**config.mk**
```make
export PLATFORM = ihp-sg13g2
export DESIGN_NAME = cpu_run_ctrl
export DESIGN_NICKNAME = d
export VERILOG_FILES = /design/src/rtl/cpu_run_ctrl.sv
export SDC_FILE = /design/constraint.sdc
export NUM_CORES = 1
export LEC_CHECK = 0
export ABC_AREA = 1
export BUFFER_PORTS_ARGS = -buffer_cell sg13g2_buf_4
export CORE_MARGIN = 25
export CORE_UTILIZATION = 30
export CTS_BUF_LIST = sg13g2_buf_2
export DETAILED_ROUTE_END_ITERATION = 8
export GPL_TIMING_DRIVEN = 0
export PLACE_DENSITY = 0.59
export SYNTH_ARGS = -nofsm -noshare
export SYNTH_HDL_FRONTEND = slang
export SYNTH_SLANG_ARGS = --single-unit
```
**constraint.sdc**
```tcl
create_clock -name clk -period 2.6 [get_ports clk]
set_input_delay 0 -clock clk [delete_from_list [all_inputs] [get_ports clk]]
set_output_delay 0 -clock clk [all_outputs]
set_load 0.005 [all_outputs]
```
**src/rtl/cpu_run_ctrl.sv**
```systemverilog
// Run/step/breakpoint sequencer for the single-cycle debug CPU: issues cpu_en pulses, owns the debug mux
// select and reports why execution stopped. Optional macro STEP_COUNT_EN enables multi-instruction STEP.
module cpu_run_ctrl #(
   parameter int NUM_BP   = 4,
   parameter int BP_IDX_W = 2
) (
   input  logic                clk,
   input  logic                rstn,
   input  logic                cmd_valid,
   output logic                cmd_ready,
   input  logic [2:0]          cmd_op,
   input  logic [BP_IDX_W-1:0] cmd_idx,
   input  logic [31:0]         cmd_arg,
   input  logic [31:0]         pc_chk,
   output logic                cpu_en,
   output logic                debug,
   output logic                halted,
   output logic                evt_valid,
   output logic [1:0]          evt_cause,
   output logic [31:0]         instr_cnt
);

   typedef enum logic [2:0] {
      ST_HALT  = 3'd0,
      ST_PREP  = 3'd1,
      ST_EXEC  = 3'd2,
      ST_CHECK = 3'd3,
      ST_STOP  = 3'd4
   } state_e;

   typedef enum logic {
      MODE_STEP = 1'b0,
      MODE_RUN  = 1'b1
   } mode_e;

   localparam logic [2:0] OP_STEP    = 3'd1;
   localparam logic [2:0] OP_RUN     = 3'd2;
   localparam logic [2:0] OP_HALT    = 3'd3;
   localparam logic [2:0] OP_SET_BP  = 3'd4;
   localparam logic [2:0] OP_CLR_BP  = 3'd5;
   localparam logic [2:0] OP_CLR_ALL = 3'd6;

   localparam logic [1:0] CAUSE_STEP = 2'd0;
   localparam logic [1:0] CAUSE_BP   = 2'd1;
   localparam logic [1:0] CAUSE_HALT = 2'd2;

   state_e             state_q, state_d;
   mode_e              mode_q, mode_d;
   logic               halt_pend_q, halt_pend_d;
   logic [NUM_BP-1:0]  bp_valid_q, bp_valid_d;
   logic [31:0]        bp_addr_q [NUM_BP];
   logic [31:0]        bp_addr_d [NUM_BP];
   logic [1:0]         evt_cause_q, evt_cause_d;
   logic [31:0]        instr_cnt_q, instr_cnt_d;
   logic               cpu_en_q, debug_q, halted_q, evt_valid_q;
   logic               cmd_fire_s, run_state_s, bp_hit_s, step_last_s;

`ifdef STEP_COUNT_EN
   logic [15:0]        step_rem_q, step_rem_d;

   function automatic logic [15:0] step_load(input logic [15:0] cnt);
      step_load = (cnt == 16'd0) ? 16'd1 : cnt;
   endfunction

   assign step_last_s = (step_rem_q == 16'd1);
`else
   assign step_last_s = 1'b1;
`endif

   assign run_state_s = (state_q == ST_PREP) || (state_q == ST_EXEC) || (state_q == ST_CHECK);
   assign cmd_fire_s  = cmd_valid && cmd_ready;

   // Only HALT may interrupt a running sequence; everything else stalls until the CPU is stopped.
   always_comb begin
      cmd_ready = 1'b0;
      case (state_q)
         ST_HALT:                    cmd_ready = 1'b1;
         ST_PREP, ST_EXEC, ST_CHECK: cmd_ready = (cmd_op == OP_HALT);
         default:                    cmd_ready = 1'b0;
      endcase
   end

   // Breakpoint comparators against the post-execution PC
   always_comb begin
      bp_hit_s = 1'b0;
      for (int i = 0; i < NUM_BP; i++) begin
         bp_hit_s = bp_hit_s | (bp_valid_q[i] & (bp_addr_q[i] == pc_chk));
      end
   end

   // Next-state logic for the sequencer and its bookkeeping registers
   always_comb begin
      state_d     = state_q;
      mode_d      = mode_q;
      halt_pend_d = halt_pend_q;
      bp_valid_d  = bp_valid_q;
      bp_addr_d   = bp_addr_q;
      evt_cause_d = evt_cause_q;
      instr_cnt_d = instr_cnt_q;
`ifdef STEP_COUNT_EN
      step_rem_d  = step_rem_q;
`endif
      case (state_q)
         ST_HALT: begin
            if (cmd_fire_s) begin
               case (cmd_op)
                  OP_STEP: begin
                     state_d = ST_PREP;
                     mode_d  = MODE_STEP;
`ifdef STEP_COUNT_EN
                     step_rem_d = step_load(cmd_arg[15:0]);
`endif
                  end
                  OP_RUN: begin
                     state_d = ST_PREP;
                     mode_d  = MODE_RUN;
                  end
                  OP_SET_BP: begin
                     bp_addr_d[cmd_idx]  = cmd_arg;
                     bp_valid_d[cmd_idx] = 1'b1;
                  end
                  OP_CLR_BP:  bp_valid_d[cmd_idx] = 1'b0;
                  OP_CLR_ALL: bp_valid_d = '0;
                  default:    state_d = ST_HALT;
               endcase
            end else begin
               state_d = ST_HALT;
            end
         end
         ST_PREP: state_d = ST_EXEC;
         ST_EXEC: begin
            state_d     = ST_CHECK;
            instr_cnt_d = instr_cnt_q + 32'd1;
         end
         ST_CHECK: begin
            // halt_pend_q (not _d) is used so a HALT landing in this cycle waits for the next CHECK
            if ((mode_q == MODE_STEP) && step_last_s) begin
               state_d     = ST_STOP;
               evt_cause_d = CAUSE_STEP;
            end else if ((mode_q == MODE_RUN) && bp_hit_s) begin
               state_d     = ST_STOP;
               evt_cause_d = CAUSE_BP;
            end else if (halt_pend_q) begin
               state_d     = ST_STOP;
               evt_cause_d = CAUSE_HALT;
            end else begin
               state_d = ST_EXEC;
`ifdef STEP_COUNT_EN
               if (mode_q == MODE_STEP) begin
                  step_rem_d = step_rem_q - 16'd1;
               end else begin
                  step_rem_d = step_rem_q;
               end
`endif
            end
         end
         ST_STOP: begin
            state_d     = ST_HALT;
            halt_pend_d = 1'b0;
         end
         default: state_d = ST_HALT;
      endcase

      if (run_state_s && cmd_fire_s && (cmd_op == OP_HALT)) begin
         halt_pend_d = 1'b1;
      end else begin
         halt_pend_d = halt_pend_d;
      end
   end

   // State and bookkeeping registers
   always_ff @(posedge clk or negedge rstn) begin
      if (!rstn) begin
         state_q     <= ST_HALT;
         mode_q      <= MODE_STEP;
         halt_pend_q <= 1'b0;
         bp_valid_q  <= '0;
         evt_cause_q <= CAUSE_STEP;
         instr_cnt_q <= 32'd0;
         for (int i = 0; i < NUM_BP; i++) begin
            bp_addr_q[i] <= 32'd0;
         end
      end else begin
         state_q     <= state_d;
         mode_q      <= mode_d;
         halt_pend_q <= halt_pend_d;
         bp_valid_q  <= bp_valid_d;
         evt_cause_q <= evt_cause_d;
         instr_cnt_q <= instr_cnt_d;
         for (int i = 0; i < NUM_BP; i++) begin
            bp_addr_q[i] <= bp_addr_d[i];
         end
      end
   end

`ifdef STEP_COUNT_EN
   // Remaining-instruction counter for multi-step
   always_ff @(posedge clk or negedge rstn) begin
      if (!rstn) begin
         step_rem_q <= 16'd1;
      end else begin
         step_rem_q <= step_rem_d;
      end
   end
`endif

   // Glitch-free registered outputs decoded from the next state
   always_ff @(posedge clk or negedge rstn) begin
      if (!rstn) begin
         cpu_en_q    <= 1'b0;
         debug_q     <= 1'b1;
         halted_q    <= 1'b1;
         evt_valid_q <= 1'b0;
      end else begin
         cpu_en_q    <= (state_d == ST_EXEC);
         debug_q     <= (state_d == ST_HALT) || (state_d == ST_STOP);
         halted_q    <= (state_d == ST_HALT);
         evt_valid_q <= (state_d == ST_STOP);
      end
   end

   assign cpu_en    = cpu_en_q;
   assign debug     = debug_q;
   assign halted    = halted_q;
   assign evt_valid = evt_valid_q;
   assign evt_cause = evt_cause_q;
   assign instr_cnt = instr_cnt_q;

endmodule
```
==> impl_metrics.ini, run 1 <==
[run_status]
status = complete, but fails checks
violations = max-fanout violations

[synth]
synth_xor_area_share_pct = 4.10
ys_types = 24
synth_comb_area_leader = simple AND/OR/NAND/NOR gates
synth_compound_area_share_pct = 11.2
ys_warn_count = 1
ys_seq_elements = 174
ys_seq_area_share_pct = 54.7
synth_area_sq_mm = 0.0156
yosys.area_share.simple_pct = 23.7
ys.flop_type = dfrbpq_1
syn_nets = 1088
synthMuxAreaShare_pct = 0
syn_avg_cell_area_sq_um = 15.3
syn_inst = 1016

[detailed_routing]
vias = 8044
vias_per_cell = 6.26
wl_mm = 43.3
wire_per_inst_microns = 33.7
drc = 0
drtIter0Drc = 510
final_antenna_net_count = 0
firstDrtPassIters = 7

[floorplan]
dieArea_sq_mm = 0.0773
taps = 0
core_sq_mm = 0.0507
die_y_microns = 278
rows = 59
die_w_microns = 278
initial_core_util_pct = 30.7
pin_count = 111

[timing]
fin_crit_sh_pct = 89.1
fmaxAchievable_mhz = 432
relSlewSlack_pct = 86.9
finalMaxSlewViolations = 0
setup_violations = 0
layout_min_cycle_time_ps = 2320
drv_fanout = 1
finalHoldViolations = 0
tns_ps = 0
tightest_slew_ps = 327
clock_skew_ps = 24.4

[critical_path]
path_cells = nor2_2 > nand4_1 > nor3_2 > nand4_1 > buf_2 > nor3_2 > nand4_1 > nor3_2 > nand4_1 > buf_4 > nor3_2 > nand3_1 > nand2_1 > nand2_1
crit_required_ps = 2930
cp_slowest_cell = nand4_1
crit_arrival_ps = 2650
startpoint_type = flip-flop
crit_type = reg -> reg
critPathMaxFanout = 5
critPathTopFamily = simple AND/OR/NAND/NOR gates
cp-end-kind = flip-flop
path_buf_inv = 2
cpPeakStageDelay_ps = 260

[run]
maxCapViolations = 0

[global_routing]
use_metal4_pct = 0.507
grt_pass1_wl_mm = 63.0
grt_util_metal2_pct = 17.5
antenna_found_initial = 0
groute.usage.overall_pct = 7.37
grt_overflow = 0
grt_use_metal3_pct = 12.0
grt_pass1_vias = 8260
top_usage_layer = Metal2
grt_max_degree = 17

[pwr]
pwr-share-clk_pct = 14.8
total_power_uw = 7180
p_seq_share_pct = 67.5
power_frac_comb_pct = 17.7
p_sw_share_pct = 23.6
ir_drop_v = 0.0112
power.internal_uw = 5480
p_sw_uw = 1700
p_per_area_mw_per_mm2 = 383
total_leakage_power_uw = 2.08

[finish]
syn_to_final_growth_pct = 20.2
finalNetCount = 1344
fillers = 3280
fin_cells = 1284
stdcell_area_sq_mm = 0.0187
drive_gt1_share_pct = 12.0
antenna_cells = 0

[placement]
gp_congestion = 0.544
hpwl_mm = 35.2
numPortBuffers = 98
placed_area_sq_mm = 0.0174
placed_cells = 1172

[clock_network]
path_clk_slew_ps = 70
htreeDepth = 5
root_buffer = buf_2
ctsLongestPathBuffers = 3
numCtsBuffers = 49
cts_sinks = 174
cts_tree = done
insertion_delay_ps = 450

[worst_hold_path]
holdCritPathClass = in -> async
## cell usage in the layout (no fill, tap or decap)
cell	n
nor2_1	72
nand2b_1	42
inv_1	137
buf_4	99
xor2_1	13
and2_1	2
buf_1	100
nand3_1	21
nand2_1	209
nor4_1	25
nand3b_1	1
dfrbpq_1	174
a221oi_1	3
a21oi_1	23
nor3_1	8
o21ai_1	138
a22oi_1	23
and4_1	1
buf_2	50
and3_1	2
nor3_2	4
nand4_1	37
nor2_2	1
xnor2_1	31
dlygate4sd3_1	47
nor2b_1	21
## area by class of cell
class	count	area [sq um]	share of cell area, %
Multi-Input combinational cell	677	6090	32.5
Timing Repair Buffer	205	2630	14.0
Clock buffer	49	445	2.37
Inverter	123	670	3.57
Buffer	42	312	1.67
Clock inverter	14	76.2	0.407
Sequential cell	174	8520	45.5
## through the flow
step / setup slack [ps] / utilization [%] / hold WS [ps]
finish: 283 / 36.9 / 69.9
global route: -13.3 / 36.9 / 7.84
CTS: 185 / 36.9 / 64.0
detailed placement: 187 / 34.4 / 229
global placement: 223 / 33.5 / 220
floorplan: 611 / - / 97.0
## repair_timing
item	in CTS	in global routing
hold endpoints to repair	137	0
setup buffers	0	2
gates resized for setup	0	0
hold buffers	47	0
endpoints found under the setup margin	0	2
## worst reg2reg max path: stages, from the launching register on
cell and delay (ps):
dfrbpq_1 240, nor2_2 80, nand4_1 230, nor3_2 180
nand4_1 150, buf_2 120, nor3_2 160, nand4_1 260
nor3_2 180, nand4_1 130, buf_4 120, nor3_2 150
nand3_1 130, nand2_1 50, nand2_1 40
## power groups by stage
stage	logic, uW	registers [uW]	clock network, uW
2_1_floorplan	724	4760	0
3_3_place_gp	1140	4910	0
3_5_place_dp	1190	4910	0
4_1_cts	1270	4840	1070
5_1_grt	1420	4890	1190
6_report	1270	4840	1060
## routing by layer
metal / wire length (microns) / up-vias / part of all wire [%]
Metal2: 21200 / 3788 / 49
Metal3: 19500 / 268 / 45
Metal4: 2490 / 8 / 5.8
Metal5: 76 / - / 0.18
Metal1: - / 3980 / -
## state kept, by name (all words and copies together) (netlist names)
register / cells
bp_valid_q: 4
halt_pend_q: 1
evt_cause: 2
halted: 1
state_q: 2
mode_q: 1
debug: 1
instr_cnt: 32
cpu_en: 1
evt_valid: 1
bp_addr_q: 128
## synth_stat cells (4+ instances only)
cell | count | area (sq um)
a21oi_1 | 23 | 209
a22oi_1 | 23 | 250
buf_1 | 41 | 298
dfrbpq_1 | 174 | 8520
inv_1 | 123 | 670
nand2_1 | 209 | 1520
nand2b_1 | 42 | 381
nand3_1 | 21 | 191
nand4_1 | 37 | 403
nor2_1 | 72 | 523
nor2b_1 | 21 | 191
nor3_1 | 8 | 72.6
nor3_2 | 4 | 65.3
nor4_1 | 25 | 272
o21ai_1 | 138 | 1250
xnor2_1 | 31 | 450
xor2_1 | 13 | 189
## final timing paths
| kind | depth (start not counted) | end | slack, ps | start |
|---|---|---|---|---|
| max in group asynchronous | 5 | bp_addr_q[40] | 1850 | rstn |
| min | 3 | bp_addr_q[89] | 70 | rstn |
| min in group clk | 4 | bp_addr_q[78] | 170 | cmd_arg[14] |
| max reg2reg | 14 | instr_cnt[28] | 280 | evt_valid |
| max | 14 | instr_cnt[28] | 280 | evt_valid |
| min reg2reg | 1 | instr_cnt[31] | 300 | instr_cnt[31] |
## cell families after synthesis
logic type | after synthesis
flip-flops | 174
AND/OR/NAND/NOR | 446
buffers and inverters | 165
XOR/XNOR | 44
AO/OA/AOI/OAI | 187
Note: power is estimated with default switching activity, not from simulation.
==> run 2, diff against run 1 <==
--- a/config.mk
+++ b/config.mk
@@ -12,6 +12,7 @@
 export CTS_BUF_LIST = sg13g2_buf_2
 export DETAILED_ROUTE_END_ITERATION = 8
 export GPL_TIMING_DRIVEN = 0
+export HOLD_SLACK_MARGIN = 0.1
 export PLACE_DENSITY = 0.59
 export SYNTH_ARGS = -nofsm -noshare
 export SYNTH_HDL_FRONTEND = slang
==> run 2 against run 1 <==
  * The flow still finishes with violations (max-fanout violations)
  * First-iteration DRC count is 4.3% lower
  * Wire length rose by 0.19%
  * Final cell count grew 0.16%
  * Sequential cell count is the same
  * Design area increased by 0.17%
  * Register-to-register slack got worse by 20 ps
  * Count of clock-buffer cells in the layout unchanged
  * Via count decreased by 0.20%
  * Fmax decreased by 1.0%
  * Clock skew is 0.58 ps lower
  * Worst setup slack got worse by 24 ps
  * Largest cell class unchanged
==> impl_metrics.ini, run 2 (same netlist as run 1, synthesis figures left out) <==
[critical_path]
rrSetupSlack_ps = 260
r2r_start = state_q[0]
r2r_end = bp_valid_q[2]
critPathMaxFanout = 5
crit_type = reg -> reg
crit_arrival_ps = 2680
startpoint_type = flip-flop
cp-end-kind = flip-flop
rr_worst_depth = 10
crit_required_ps = 2940
startpoint = state_q[0]

[detailed_routing]
drc = 0
final_antenna_net_count = 0
drtIter0Drc = 488
wire_per_inst_microns = 33.7
vias_per_cell = 6.24
wl_mm = 43.3
vias = 8028
firstDrtPassIters = 5

[timing]
tns_ps = 0
clock_skew_ps = 23.8
setup_violations = 0
fmaxAchievable_mhz = 427
tightest_slew_ps = 330
fin_crit_sh_pct = 90.0
finalMaxSlewViolations = 0
holdWs_ps = 170
relSlewSlack_pct = 86.9
drv_fanout = 1
finalHoldViolations = 0
setup_slack_ps = 259
layout_min_cycle_time_ps = 2340

[finish]
final_util_pct = 37.0
antenna_cells = 0
mostFrequentLayoutCell = nand2_1
largest-register = bp_addr_q
multi_input_comb_area_sq_mm = 0.00609
largest_reg_flops = 128
syn_to_final_growth_pct = 20.4
fillers = 3281
register_area_sq_mm = 0.00852
mostFrequentLayoutCells = nand2_1 (209), dfrbpq_1 (174), o21ai_1 (138), inv_1 (137), buf_1 (100)
drive_gt1_share_pct = 12.0
finalNetCount = 1346
fin_cells = 1286

[worst_hold_path]
holdPathEnd = bp_addr_q[79]
holdCritPathClass = in -> reg
hold_depth = 4
min-delay-start = cmd_arg[15]

[pwr]
p_seq_share_pct = 67.4
p_per_area_mw_per_mm2 = 383
pwr-share-clk_pct = 14.8
p_sw_uw = 1700
p_sw_share_pct = 23.7
power_frac_comb_pct = 17.7
power.internal_uw = 5480
ir_drop_v = 0.0112
total_leakage_power_uw = 2.08

[global_routing]
grt_pass1_vias = 8269
grt_pass1_wl_mm = 63.0
grt_max_degree = 17
grt_overflow = 0
groute.usage.overall_pct = 7.37
antenna_found_initial = 0

[placement]
place_ws_ps = 187
hpwl_mm = 35.2
placed_cells = 1172
numPortBuffers = 98
gp_congestion = 0.544

[clock_network]
ctsLongestPathBuffers = 3
cts_tree = done
path_clk_slew_ps = 70
cts_sinks = 174
htreeDepth = 5
cts-resized-gates = 0
insertion_delay_ps = 450
numCtsBuffers = 49
root_buffer = buf_2

[run]
maxCapViolations = 0

[floorplan]
taps = 0
die_y_microns = 278
dieArea_sq_mm = 0.0773
core_sq_mm = 0.0507
die_w_microns = 278
initial_core_util_pct = 30.7
rows = 59
pin_count = 111

[run_status]
violations = max-fanout violations
status = complete, but fails checks
run 2: cell count changes in the layout (fill, tap and decap cells not counted):
cell | before | now
dlygate4sd3_1 | 47 | 49
run 2: worst max-delay path by stage:
stage	to	slack, ps	cells after the start
floorplan	instr_cnt[27]	610	12
detailed placement	instr_cnt[28]	190	13
global placement	instr_cnt[28]	220	13
global route	instr_cnt[28]	-10	14
CTS	instr_cnt[28]	180	13
finish	bp_valid_q[2]	260	10
run 2: per-layer routing:
metal	wire length [microns]	vias up	global-route usage, %
Metal3	19600	247	12.0
Metal5	39	-	0
Metal1	-	3987	-
Metal4	2490	8	0.507
Metal2	21200	3786	17.5
run 2: power by group through the flow:
stage               sequential [uW]  combinational (uW)  clock, uW
floorplan                      4760                 724          0
global placement               4910                1140          0
detailed placement             4910                1190          0
CTS                            4840                1270       1070
global route                   4890                1420       1190
finish                         4840                1270       1070
run 2: area by class of cell:
class	count	share of cell area, %
sequential	174	45.4
buffer	42	1.66
multi-input combinational	677	32.4
clock buffer	49	2.37
timing repair buffer	207	14.2
clock inverter	14	0.406
inverter	123	3.57
run 2: critical path: stages, from the launching register on:
cell,delay [ps]
dfrbpq_1,230
nor2_1,70
inv_1,90
a21oi_1,130
nand2_1,70
dlygate4sd3_1,420
nor3_1,100
dlygate4sd3_1,450
nor2b_1,210
a21oi_1,100
dlygate4sd3_1,390
run 2: per-stage QoR:
stage	total power [uW]	instance area (sq um)
2_1_floorplan	5480	15600
3_3_place_gp	6060	17000
3_5_place_dp	6100	17400
4_1_cts	7170	18700
6_report	7180	18800
5_1_grt	7490	18800
run 2: timing repair:
item                       CTS  global route
setup endpoints to repair    0             2
hold buffers                48             1
hold endpoints to repair   140             1
setup buffers                0             2
==> run 3, diff against run 2 <==
--- a/config.mk
+++ b/config.mk
@@ -7,6 +7,7 @@
 export LEC_CHECK = 0
 export ABC_AREA = 1
 export BUFFER_PORTS_ARGS = -buffer_cell sg13g2_buf_4
+export CORE_ASPECT_RATIO = 0.9
 export CORE_MARGIN = 25
 export CORE_UTILIZATION = 30
 export CTS_BUF_LIST = sg13g2_buf_2
==> run 3 against run 2 <==
  * Via count decreased by 1.5%
  * Sequential power about the same
  * Worst setup slack got worse by 9.2 ps
  * First-iteration DRC count increased by 5.5%
  * Critical endpoint is now instr_cnt[28]
  * Register-to-register slack about the same
  * The run still ends with max-fanout violations unresolved
  * Global-route usage about the same
  * Largest cell class unchanged
  * Clock skew increased by 2.7 ps
  * Sequential cell count unchanged
==> impl_metrics.ini, run 3 (same netlist as run 1, synthesis figures left out) <==
[finish]
largest_reg_flops = 128
stdcell_area_sq_mm = 0.0188
drive_gt1_share_pct = 11.9
register_area_sq_mm = 0.00852
fillers = 3270
antenna_cells = 0
mostFrequentLayoutCells = nand2_1 (209), dfrbpq_1 (174), o21ai_1 (138), inv_1 (137), buf_1 (101)
multi_input_comb_area_sq_mm = 0.00609
largest-register = bp_addr_q
syn_to_final_growth_pct = 20.4
finalNetCount = 1346
fin_cells = 1286
mostFrequentLayoutCell = nand2_1

[floorplan]
die_y_microns = 266
rows = 56
core_sq_mm = 0.0507
dieArea_sq_mm = 0.0773
initial_core_util_pct = 30.8
taps = 0
pin_count = 111
die_w_microns = 290

[placement]
gp_congestion = 0.557
placed_cells = 1172
place_ws_ps = 144
hpwl_mm = 35.1
placed_area_sq_mm = 0.0174
numPortBuffers = 98

[critical_path]
critPathMaxFanout = 5
r2r_start = evt_valid
crit_type = reg -> reg
rr_worst_depth = 13
crit_arrival_ps = 2680
crit_required_ps = 2930
startpoint_type = flip-flop
cp-end-kind = flip-flop
r2r_end = instr_cnt[28]
rrSetupSlack_ps = 250

[timing]
clock_skew_ps = 26.5
finalHoldViolations = 0
fmaxAchievable_mhz = 425
setup_violations = 0
finalMaxSlewViolations = 0
grt_setup_unrepaired = no
setup_slack_ps = 250
layout_min_cycle_time_ps = 2350
fin_crit_sh_pct = 90.4
tightest_slew_ps = 285
drv_fanout = 1
relSlewSlack_pct = 88.6
tns_ps = 0

[detailed_routing]
wl_mm = 43.3
vias = 7904
routed.top_layer = Metal5
drc = 0
vias_per_cell = 6.15
firstDrtPassIters = 5
final_antenna_net_count = 0
metal2Wirelength_mm = 21.8
wl_metal4_mm = 1.54
dr_wl_metal3_mm = 19.8
drtIter0Drc = 515
wire_per_inst_microns = 33.6

[clock_network]
cts-resized-gates = 0
cts_sinks = 174
ctsLongestPathBuffers = 3
path_clk_slew_ps = 80
cts_tree = done
insertion_delay_ps = 450
numCtsBuffers = 49
htreeDepth = 5
root_buffer = buf_2

[run_status]
status = complete, but fails checks
violations = max-fanout violations

[global_routing]
grt_pass1_vias = 8316
grt_overflow = 0
groute.usage.overall_pct = 7.32
antenna_found_initial = 0
grt_pass1_wl_mm = 62.9
grt_max_degree = 17

[worst_hold_path]
holdPathEnd = bp_addr_q[83]
holdCritPathClass = in -> reg
min-delay-start = cmd_arg[19]
hold_depth = 4

[pwr]
ir_drop_v = 0.00487
total_leakage_power_uw = 2.07
total_power_uw = 7180
p_per_area_mw_per_mm2 = 383

[run]
maxCapViolations = 0
run 3: cell types whose count changed in the layout (fill, tap and decap cells not counted):
cell,previous run,this run
buf_1,100,101
buf_2,50,49
run 3: final cells by class:
cell class / count / share of cell area (%)
timing repair buffer: 207 / 14.2
multi-input combinational: 677 / 32.4
buffer: 42 / 1.66
clock buffer: 49 / 2.37
inverter: 123 / 3.57
clock inverter: 14 / 0.406
sequential: 174 / 45.4
run 3: how the worst max path moves through the flow:
stage	from	slack, ps	end
global route	evt_valid	8	instr_cnt[28]
finish	evt_valid	250	instr_cnt[28]
global placement	evt_valid	200	instr_cnt[28]
detailed placement	evt_valid	140	instr_cnt[28]
floorplan	evt_valid	610	instr_cnt[27]
CTS	evt_valid	130	instr_cnt[28]
run 3: timing repair:
action | in CTS | in global routing
hold buffers | 49 | 0
endpoints found under the hold margin | 140 | 0
endpoints found under the setup margin | 0 | 4
setup buffers | 0 | 2
run 3: per-stage QoR:
stage	utilization (%)	hold WS, ps
final	37.0	158
after global routing	37.0	107
after CTS	37.0	129
after detailed placement	34.4	226
after global placement	33.6	221
after floorplan	-	97.0
run 3: worst max-delay path, stage by stage, from the launching register on:
cell      delay [ps]
dfrbpq_1         250
nor2_2            80
nand4_1          250
nor3_2           190
nand4_1          220
nor3_2           210
nand4_1          200
nor3_2           180
nand4_1          130
buf_4            120
nor3_2           160
nand3_1          140
nand2_1           60
nand2_1           40
run 3: layer usage:
| layer | global-route usage, % | up-vias |
|---|---|---|
| Metal1 | - | 3985 |
| Metal2 | 17.5 | 3671 |
| Metal3 | 12.2 | 228 |
| Metal4 | 0.129 | 20 |
| Metal5 | 0 | - |
run 3: power breakdown:
part	total, uW	switching, uW	internal, uW
clock	1080	684	391
sequential	4850	363	4480
combinational	1260	656	607
total	7180	1700	5480
